File: src/rtl/door_lockout.sv
// Keypad door controller: counts consecutive failed attempts, locks out after
// MAX_FAIL failures for LOCK_CYCLES cycles with a blinking red indication.
module door_lockout #(
    parameter int unsigned MAX_FAIL    = 3,
    parameter int unsigned LOCK_CYCLES = 20,
    parameter int unsigned BLINK_DIV   = 4
) (
    input  logic       clk,
    input  logic       reset,
    input  logic       enter,
    input  logic       match,
    input  logic       admin_override,
    output logic       door_open,
    output logic       red_LED,
    output logic       lock_active,
    output logic [2:0] fail_count,
    output logic [7:0] lock_remaining
);

    localparam logic [1:0] IDLE   = 2'd0;
    localparam logic [1:0] OPEN   = 2'd1;
    localparam logic [1:0] DENIED = 2'd2;
    localparam logic [1:0] LOCKED = 2'd3;

    localparam logic [3:0] MAX_FAIL_W = 4'(MAX_FAIL);
    localparam logic [2:0] MAX_FAIL_C = 3'(MAX_FAIL);
    localparam logic [7:0] LOCK_LOAD  = 8'(LOCK_CYCLES - 1);
    localparam logic [7:0] BLINK_LAST = 8'(BLINK_DIV - 1);

    logic [1:0] state;
    logic [1:0] state_n;
    logic       enter_q;
    logic       armed;
    logic       attempt;
    logic [2:0] fail_n;
    logic [3:0] fail_inc;
    logic [7:0] rem_n;
    logic [7:0] blink_cnt;
    logic [7:0] blink_cnt_n;
    logic       blink;
    logic       blink_n;

    // enter_q alone would see a held button as a fresh edge right after reset;
    // armed requires enter to have been seen low since reset before any edge counts.
    assign attempt  = enter & ~enter_q & armed;
    assign fail_inc = {1'b0, fail_count} + 4'd1;

    always_comb begin
        state_n     = state;
        fail_n      = fail_count;
        rem_n       = lock_remaining;
        blink_cnt_n = blink_cnt;
        blink_n     = blink;
        if (admin_override) begin
            state_n     = IDLE;
            fail_n      = '0;
            rem_n       = '0;
            blink_cnt_n = '0;
            blink_n     = 1'b0;
        end else begin
            case (state)
                IDLE: begin
                    if (attempt) begin
                        if (match) begin
                            state_n = OPEN;
                            fail_n  = '0;
                        end else if (fail_inc >= MAX_FAIL_W) begin
                            state_n     = LOCKED;
                            fail_n      = MAX_FAIL_C;
                            rem_n       = LOCK_LOAD;
                            blink_cnt_n = '0;
                            blink_n     = 1'b1;
                        end else begin
                            state_n = DENIED;
                            fail_n  = fail_inc[2:0];
                        end
                    end
                end
                OPEN, DENIED: begin
                    if (!enter) state_n = IDLE;
                end
                LOCKED: begin
                    if (lock_remaining == '0) begin
                        state_n     = IDLE;
                        fail_n      = '0;
                        blink_cnt_n = '0;
                        blink_n     = 1'b0;
                    end else begin
                        rem_n = lock_remaining - 8'd1;
                        if (blink_cnt == BLINK_LAST) begin
                            blink_cnt_n = '0;
                            blink_n     = ~blink;
                        end else begin
                            blink_cnt_n = blink_cnt + 8'd1;
                        end
                    end
                end
                default: state_n = IDLE;
            endcase
        end
    end

    // Outputs are registered from the next-state values so they change together with state.
    always_ff @(posedge clk) begin
        if (reset) begin
            state          <= IDLE;
            enter_q        <= 1'b0;
            armed          <= 1'b0;
            fail_count     <= '0;
            lock_remaining <= '0;
            blink_cnt      <= '0;
            blink          <= 1'b0;
            door_open      <= 1'b0;
            red_LED        <= 1'b0;
            lock_active    <= 1'b0;
        end else begin
            state          <= state_n;
            enter_q        <= enter;
            armed          <= armed | ~enter;
            fail_count     <= fail_n;
            lock_remaining <= rem_n;
            blink_cnt      <= blink_cnt_n;
            blink          <= blink_n;
            door_open      <= (state_n == OPEN);
            red_LED        <= (state_n == DENIED) | ((state_n == LOCKED) & blink_n);
            lock_active    <= (state_n == LOCKED);
        end
    end

endmodule
File: config.mk
export PLATFORM = ihp-sg13g2
export DESIGN_NAME = door_lockout
export DESIGN_NICKNAME = d
export VERILOG_FILES = /design/src/rtl/door_lockout.sv
export SDC_FILE = /design/constraint.sdc
export NUM_CORES = 1
export LEC_CHECK = 0
export ABC_CLOCK_PERIOD_IN_PS = 2240
export BUFFER_PORTS_ARGS = -buffer_cell sg13g2_buf_1
export CORE_MARGIN = 18
export CORE_UTILIZATION = 40
export DETAILED_ROUTE_END_ITERATION = 7
export GPL_TIMING_DRIVEN = 1
export HOLD_SLACK_MARGIN = 0.1
export SYNTH_ARGS = -nofsm -noshare
export SYNTH_HDL_FRONTEND = slang
export SYNTH_SLANG_ARGS = --single-unit
export TNS_END_PERCENT = 50
File: constraint.sdc
create_clock -name clk -period 2.24 [get_ports clk]
set_clock_uncertainty 0.05 [all_clocks]
set_input_delay 0.336 -clock clk [delete_from_list [all_inputs] [get_ports clk]]
set_output_delay 0.336 -clock clk [all_outputs]
set_load 0.03 [all_outputs]
* After elaboration in Yosys (flattened, before gate mapping)
Index checks and enable logic that the tools add are counted.
** Word-level totals
- Register bits after elaboration :: 27
- Output and inout port bits :: 14
- Word-level logic and storage cells :: 72
** Cells by class
- $add $sub $neg :: 3
- Order comparisons :: 1
- Eq/ne operators :: 12
- Multiplexer cells :: 30
- Bitwise gates (word level) :: 8
- Reduce and logical (&&, ||, !) cells :: 8
** Operator list (number)
- 2-to-1 mux 8 bit :: 9
- case mux 8 bit (2 select lines) :: 2
- 2-to-1 mux 3 bit :: 4
- 2-to-1 mux 2 bit :: 5
- inequality test 2 bit, second input constant :: 5
- adder 8 x 1 -> 8 bit, second input constant :: 1
- equality test 2 bit, second input constant :: 4
- equality test 8 x 2 -> 1 bit, second input constant :: 1
- zero test 8 bit :: 1
- subtractor 8 x 1 -> 8 bit, second input constant :: 1
- 2-to-1 mux 1 bit :: 7
- case mux 2 bit (3 select lines) :: 1
- case mux 3 bit (2 select lines) :: 1
- AND reduction 5 bit :: 1
- adder 3 x 1 -> 4 bit, second input constant :: 1
- equality test 2 x 1 -> 1 bit, second input constant :: 2
- greater-or-equal comparator 4 x 2 -> 1 bit, second input constant :: 1
- AND reduction 4 bit :: 1
- OR reduction 2 bit :: 2
- AND 1 bit :: 3
- inverter 1 bit :: 3
- AND reduction 3 bit :: 1
- zero test 2 bit :: 1
- OR 1 bit :: 2
- other kinds (2) :: 2

* Longest topological paths before layout
Gate-level depths: netlist (run 1).
- Depth after elaboration :: 10
- Mapped depth :: 6

* Worst setup path after synthesis (run 1)
Ideal clock, no wire load.
- Kind :: register to register
- Start point :: register lock_remaining[0]
- End point :: register lock_remaining[5]
- Arrival :: 1.021 ns
- Data required time :: 2.052 ns
- Setup slack :: 1.031 ns
- Cell stages (with the launch flop) :: 6
- Buffers on the path :: 1
- Period minus slack after synthesis :: 1.209 ns
- Path through :: dfrbpq_1 nor4_2 a21o_2 buf_8 nand2_2 a221oi_1
** Between the ends
- Longest elaborated chain between the ends :: 3
- Elaborated cells between the ends (all ways) :: 6
- Those cells by class :: add/sub: 1; eq/ne: 1; mux: 2; reduce/logical: 2
** Ends and longest elaborated chain
- from (decl) :: line 17 : output logic [7:0] lock_remaining
- from (signal assigned) :: line 121 : lock_remaining <= rem_n;
- subtractor 8 x 1 -> 8 bit or zero test 8 bit (tied branches) :: line 89, 83
- 2-to-1 mux 8 bit or inequality test 2 bit (tied branches)
- case mux 8 bit (2 select lines) or AND reduction 5 bit (tied branches)
Parallel ways exist; a longest one is shown, timed or not. The select of a mux whose other input is x is not followed.
A chain may end at the register's enable or synchronous reset.

* Final worst setup path (run 1)
- Start point :: register lock_remaining[0]
- End point :: register lock_remaining[4]
The elaborated chain is that of the path after synthesis.

==> results of run 1 <==
==> synth_stat cells <==
library cell | n | area share, %
nor2b_1 | 2 | 0.69
a22oi_1 | 3 | 1.2
or3_2 | 1 | 0.55
a21o_2 | 1 | 0.55
or4_2 | 3 | 1.9
nor4_1 | 3 | 1.2
tiehi | 1 | 0.28
nand3b_1 | 4 | 1.9
a221oi_1 | 1 | 0.55
nand3_1 | 19 | 6.6
tielo | 1 | 0.28
nand2b_1 | 6 | 2.1
or4_1 | 1 | 0.55
o21ai_1 | 13 | 4.5
buf_4 | 1 | 0.55
buf_1 | 6 | 1.7
or2_1 | 1 | 0.34
and4_1 | 3 | 1.7
nand2_1 | 9 | 2.5
and3_1 | 1 | 0.48
dfrbpq_1 | 26 | 48
a21o_1 | 2 | 0.97
and2_1 | 4 | 1.4
a21oi_2 | 1 | 0.55
xor2_1 | 2 | 1.1
a21oi_1 | 14 | 4.8
inv_1 | 11 | 2.3
nand2_2 | 2 | 0.83
nand4_1 | 10 | 4.1
nor4_2 | 1 | 0.83
nor2_1 | 8 | 2.2
nor3_1 | 2 | 0.69
buf_8 | 2 | 1.8
==> state kept, by name, indices dropped and copies added (netlist names) <==
| signal | flops |
|---|---|
| lock_active | 1 |
| armed | 1 |
| red_LED | 1 |
| enter_q | 1 |
| door_open | 1 |
| blink | 1 |
| state | 2 |
| blink_cnt | 8 |
| fail_count | 2 |
| lock_remaining | 8 |
==> logic make-up (layout without fill, tap and decap cells) <==
family	after synthesis	in the layout	synth area share [%]
AND/OR/NAND/NOR	80	80	30.5
flip-flops	26	26	48.4
AO/OA/AOI/OAI	35	35	13.2
XOR/XNOR	2	2	1.10
buffers and inverters	20	45	6.28
other	2	27	0.552
==> how the worst max path moves through the flow <==
| stage | start | to | slack, ns | depth (start not counted) |
|---|---|---|---|---|
| floorplan | lock_remaining[0] | lock_remaining[5] | 1.03 | 5 |
| global placement | enter | lock_remaining[0] | 0.78 | 7 |
| global route | lock_remaining[0] | lock_remaining[5] | 0.70 | 6 |
| detailed placement | enter | lock_remaining[0] | 0.72 | 7 |
| finish | lock_remaining[0] | lock_remaining[4] | 0.86 | 6 |
| CTS | lock_remaining[0] | lock_remaining[5] | 0.83 | 6 |
==> layout make-up <==
class	count	area (um2)
Fill cell	417	3410
Tie cell	27	196
Sequential cell	26	1270
Clock buffer	5	72.6
Timing Repair Buffer	27	196
Clock inverter	2	10.9
Multi-Input combinational cell	117	1180
Inverter	11	59.9
==> layout by cell type (no fill, tap or decap) <==
master | Yosys | final
a21o_1 | 2 | 2
a21o_2 | 1 | 1
a21oi_1 | 14 | 14
a21oi_2 | 1 | 1
a221oi_1 | 1 | 1
a22oi_1 | 3 | 3
and2_1 | 4 | 4
and3_1 | 1 | 1
and4_1 | 3 | 3
buf_1 | 6 | 27
buf_4 | 1 | 5
dfrbpq_1 | 26 | 26
inv_1 | 11 | 13
nand2_1 | 9 | 9
nand2_2 | 2 | 2
nand2b_1 | 6 | 6
nand3_1 | 19 | 19
nand3b_1 | 4 | 4
nand4_1 | 10 | 10
nor2_1 | 8 | 8
nor2b_1 | 2 | 2
nor3_1 | 2 | 2
nor4_1 | 3 | 3
nor4_2 | 1 | 1
o21ai_1 | 13 | 13
or2_1 | 1 | 1
or3_2 | 1 | 1
or4_1 | 1 | 1
or4_2 | 3 | 3
tiehi | 1 | 26
tielo | 1 | 1
xor2_1 | 2 | 2
==> per-layer routing <==
| layer | track usage, % | up-vias | share of wire, % |
|---|---|---|---|
| Metal2 | 12.6 | 519 | 55 |
| Metal1 | - | 684 | - |
| Metal3 | 7.49 | 16 | 43 |
| Metal5 | 0 | - | 0 |
| Metal4 | 0 | 0 | 1.8 |
==> power groups by stage <==
stage	Combinational, mW	Sequential [mW]	Clock (mW)
3_3_place_gp	0.0242	0.639	0
2_1_floorplan	0.0171	0.639	0
4_1_cts	0.0244	0.629	0.192
5_1_grt	0.0284	0.629	0.210
3_5_place_dp	0.0243	0.639	0
6_report	0.0249	0.630	0.183
==> through the flow <==
stage	power (mW)	cell area, um2	worst slack [ns]	utilization [%]
floorplan	0.656	2810	1.03	-
finish	0.838	2990	0.864	46.7
CTS	0.846	2990	0.832	46.7
global placement	0.663	2900	0.777	45.4
detailed placement	0.663	2900	0.719	45.4
global route	0.867	2990	0.701	46.7
==> flow_summary.toml, run 1 <==
[setup_path]
crit_type = "reg -> reg"
slowest_delay_ns = 0.23
r2r_setup_slack_ns = 0.86
crit_chain = "nor4_2 > buf_1 > a21o_2 > buf_1 > nand3b_1 > and4_1"
start_kind = "flop"
slowest_stage = "dfrbpq_1"
crit_fanout = 7
worst-endpoint-required_ns = 2.28
worst-r2r-cell-count = 6
r2r_start = "lock_remaining[0]"
path_buf_inv = 2
cp.arrival_ns = 1.41
r2r_end = "lock_remaining[4]"
critPathCaptureType = "flop"
path_common_cell = "buf_1"
cp_top_family = "simple AND/OR/NAND/NOR gates"

[hold_path]
holdCritPathClass = "in -> reg"
whs_endpoint = "enter_q"
hp-start = "reset"
whs_path_depth = 2

[finish]
area_growth_pct = 13.5
fin_nets = 220
drive_gt1_share_pct = 6.51
diodes = 0
stdcell_count = 215

[timing]
worstMarginPinSlew_ns = 0.301
max_freq_mhz = 727
slew_violations = 0
rsz0062_at_grt = "false"
hold_viol_final = 0
maxSlewHeadroom_pct = 88.0
hold_slack_ns = 0.243
setup_tns_ns = 0
drv_fanout = 0
setup_viol = 0
period_minus_slack_ns = 1.38
post-route-period-util_pct = 61.4

[cts]
cts_buffer_depth = 2
cts_tree = "done"
ctsResizeCount = 0
root_buffer = "buf_4"
numCtsBuffers = 5
cts_max_level = 2
cts_setup_buffers = 0
clkTransAtPathRegs_ns = 0.05
clk_latency_ns = 0.20
cts.sinks = 26
postCtsHoldBufs = 0

[synthesis]
yosys_warnings = 1
synth-seq-area-share_pct = 48.4
netlist_area_um2 = 2630
postSynthCellCount = 165
synth.distinct_cells = 33
ys_seq_elements = 26
syn_area_per_cell_um2 = 15.9

[floorplan]
die_y_um = 117
dieWidth_um = 117
tap_cells = 0
io_pins = 19
dieArea_um2 = 13700
core_area_um2 = 6400
initial_utilization_pct = 41.1
core.rowCount = 21

[placement]
place_inst = 208
dp_hpwl_um = 3410
gp_congestion = 0.490
port_buffers = 17

[power]
p_int_uw = 721
ir_worst_vdd_v = 0.00288
seqPwrFrac_pct = 75.2
leakage_nw = 215
power.switching_uw = 117
pwr-share-comb_pct = 3.0
power_density_nw_per_um2 = 280
switching_share_pct = 13.9
clkPwrFrac_pct = 21.8

[global_routing]
grt_use_total_pct = 4.85
gr-total-overflow = 0
grt_start_max_net_pins = 9
antenna_found_initial = 0
grt_pass1_vias = 1239
grt_pass1_wl_um = 7350

[route]
drt_iter0_markers = 51
ant_nets = 0
drt_first_pass_iters = 4
wl_metal3_um = 1930
metal2Wirelength_um = 2430
remaining_drc_errors = 0
via_per_inst = 5.67
wl_per_cell_um = 20.7
metal4_length_um = 81
wl_um = 4440
via_count = 1219

[outcome]
status = "complete, no violations"

[job]
drv_cap = 0
Power figures use the tool's default switching activity.
==> run 2, diff against run 1 <==
Settings changed: ABC_CLOCK_PERIOD_IN_PS 2240 to 1300.
Clock period 2.24 ns to 1.3 ns, I/O delays scaled along.
==> run 2 against run 1 <==
Against the previous run:
- via count is 6.0% higher
- sequential share of layout area is 0.86 points lower
- clock power is 74% higher
- cell area is 2.1% higher
- critical path depth is 1 lower
- cell count is 3.7% higher
- setup slack worse by 0.79 ns
- die area stayed put
- worst hold slack worse by 0.14 ns
- clock-buffer cell count stayed put
- first-iteration DRC count is 24% lower
- utilization is 0.96 points higher
- largest power group unchanged
==> flow_summary.toml, run 2 (same netlist as run 1, synthesis figures left out) <==
[finish]
final_area_um2 = 3050
drive_gt1_share_pct = 7.17
final_common_cell = "buf_1"
fin_nets = 228
area_growth_pct = 15.9
diodes = 0
most-common-layout-cells = "buf_1 (33), dfrbpq_1 (26), tiehi (26)"
top_regs = "blink_cnt: 8 flops, lock_remaining: 8 flops"

[global_routing]
grt_pass1_vias = 1347
antenna_found_initial = 0
gr-total-overflow = 0
grt_pass1_wl_um = 7730
grt_use_total_pct = 4.91
grt_start_max_net_pins = 9

[cts]
cts_max_level = 2
clkTransAtPathRegs_ns = 0.05
postCtsHoldBufs = 0
cts_setup_buffers = 0
cts_buffer_depth = 2
root_buffer = "buf_4"
cts.sinks = 26
cts_tree = "done"
ctsResizeCount = 0
clk_latency_ns = 0.20
numCtsBuffers = 5

[route]
drt_first_pass_iters = 4
via_per_inst = 5.79
ant_nets = 0
wl_um = 4480
drt_iter0_markers = 39
via_count = 1292
wl_per_cell_um = 20.1
remaining_drc_errors = 0

[power]
p_int_mw = 1.24
seqPwrFrac_pct = 75.0
leakage_nw = 216
pwr-share-comb_pct = 3.1
total_power_mw = 1.45
power.switching_uw = 204
ir_worst_vdd_v = 0.00331
clkPwrFrac_pct = 22.0
power_density_nw_per_um2 = 475
switching_share_pct = 14.1

[timing]
hold_viol_final = 0
setup_tns_ns = 0
period_minus_slack_ns = 1.23
setup_viol = 0
worstMarginPinSlew_ns = 0.262
slew_violations = 0
setup_ws_ns = 0.0711
hold_slack_ns = 0.103
maxSlewHeadroom_pct = 89.5
rsz0062_at_grt = "false"
post-route-period-util_pct = 94.5
max_freq_mhz = 814
drv_fanout = 0

[placement]
port_buffers = 17
gp_congestion = 0.490
place_area_um2 = 2960
place_ws_ns = 0.124
dp_hpwl_um = 3480

[floorplan]
io_pins = 19
dieWidth_um = 117
core_area_um2 = 6400
core.rowCount = 21
dieArea_um2 = 13700
initial_utilization_pct = 41.1
tap_cells = 0
die_y_um = 117

[job]
drv_cap = 0

[setup_path]
r2r_start = "lock_remaining[0]"
cp.arrival_ns = 1.24
crit_type = "reg -> reg"
worst-endpoint-required_ns = 1.32
r2r_setup_slack_ns = 0.07
critPathCaptureType = "flop"
crit_fanout = 7
start_kind = "flop"
r2r_end = "lock_remaining[5]"
worst-r2r-cell-count = 5

[hold_path]
whs_path_depth = 2
hp-start = "reset"
whs_endpoint = "enter_q"
holdCritPathClass = "in -> reg"

[outcome]
status = "complete, no violations"
-- run 2: worst max-delay path by stage --
stage | cells past startpoint | start | slack [ns] | end
after floorplan | 5 | lock_remaining[0] | 0.09 | lock_remaining[5]
after global placement | 5 | lock_remaining[0] | 0.1 | lock_remaining[5]
after detailed placement | 5 | lock_remaining[0] | 0.12 | lock_remaining[5]
after CTS | 5 | lock_remaining[0] | 0.1 | lock_remaining[5]
after global routing | 5 | lock_remaining[0] | 0.005 | lock_remaining[5]
final | 5 | lock_remaining[0] | 0.07 | lock_remaining[5]
-- run 2: cell type report --
type	instances	area, um2
clock inverter	2	10.9
fill	404	3350
sequential	26	1270
inverter	11	59.9
clock buffer	5	72.6
multi-input combinational	117	1180
timing repair buffer	35	258
tie	27	196
-- run 2: stage by stage --
step / cells / utilization (%)
2_1_floorplan: 190 / -
4_1_cts: 223 / 47.6
3_5_place_dp: 216 / 46.3
5_1_grt: 223 / 47.6
6_report: 223 / 47.6
3_3_place_gp: 216 / 46.3
-- run 2: power by group through the flow --
stage	clock network, mW	logic [mW]	registers [mW]
after floorplan	0	0.0295	1.10
after detailed placement	0	0.0429	1.10
after global routing	0.357	0.0507	1.08
final	0.318	0.0443	1.08
after CTS	0.325	0.0431	1.08
after global placement	0	0.0429	1.10
-- run 2: worst max-delay path: stages (launching register included) --
cell and delay (ns):
dfrbpq_1 0.23, nor4_2 0.27, buf_1 0.21, and3_1 0.17
nand2b_1 0.06, a221oi_1 0.11
-- run 2: per-layer routing --
metal | GRT usage, % | share of wire [%] | up-vias | wire [um]
Metal1 | - | - | 701 | -
Metal2 | 12.4 | 54 | 587 | 2430
Metal3 | 7.88 | 45 | 4 | 2020
Metal4 | 0 | 0.54 | 0 | 24
Metal5 | 0 | 0 | - | 0
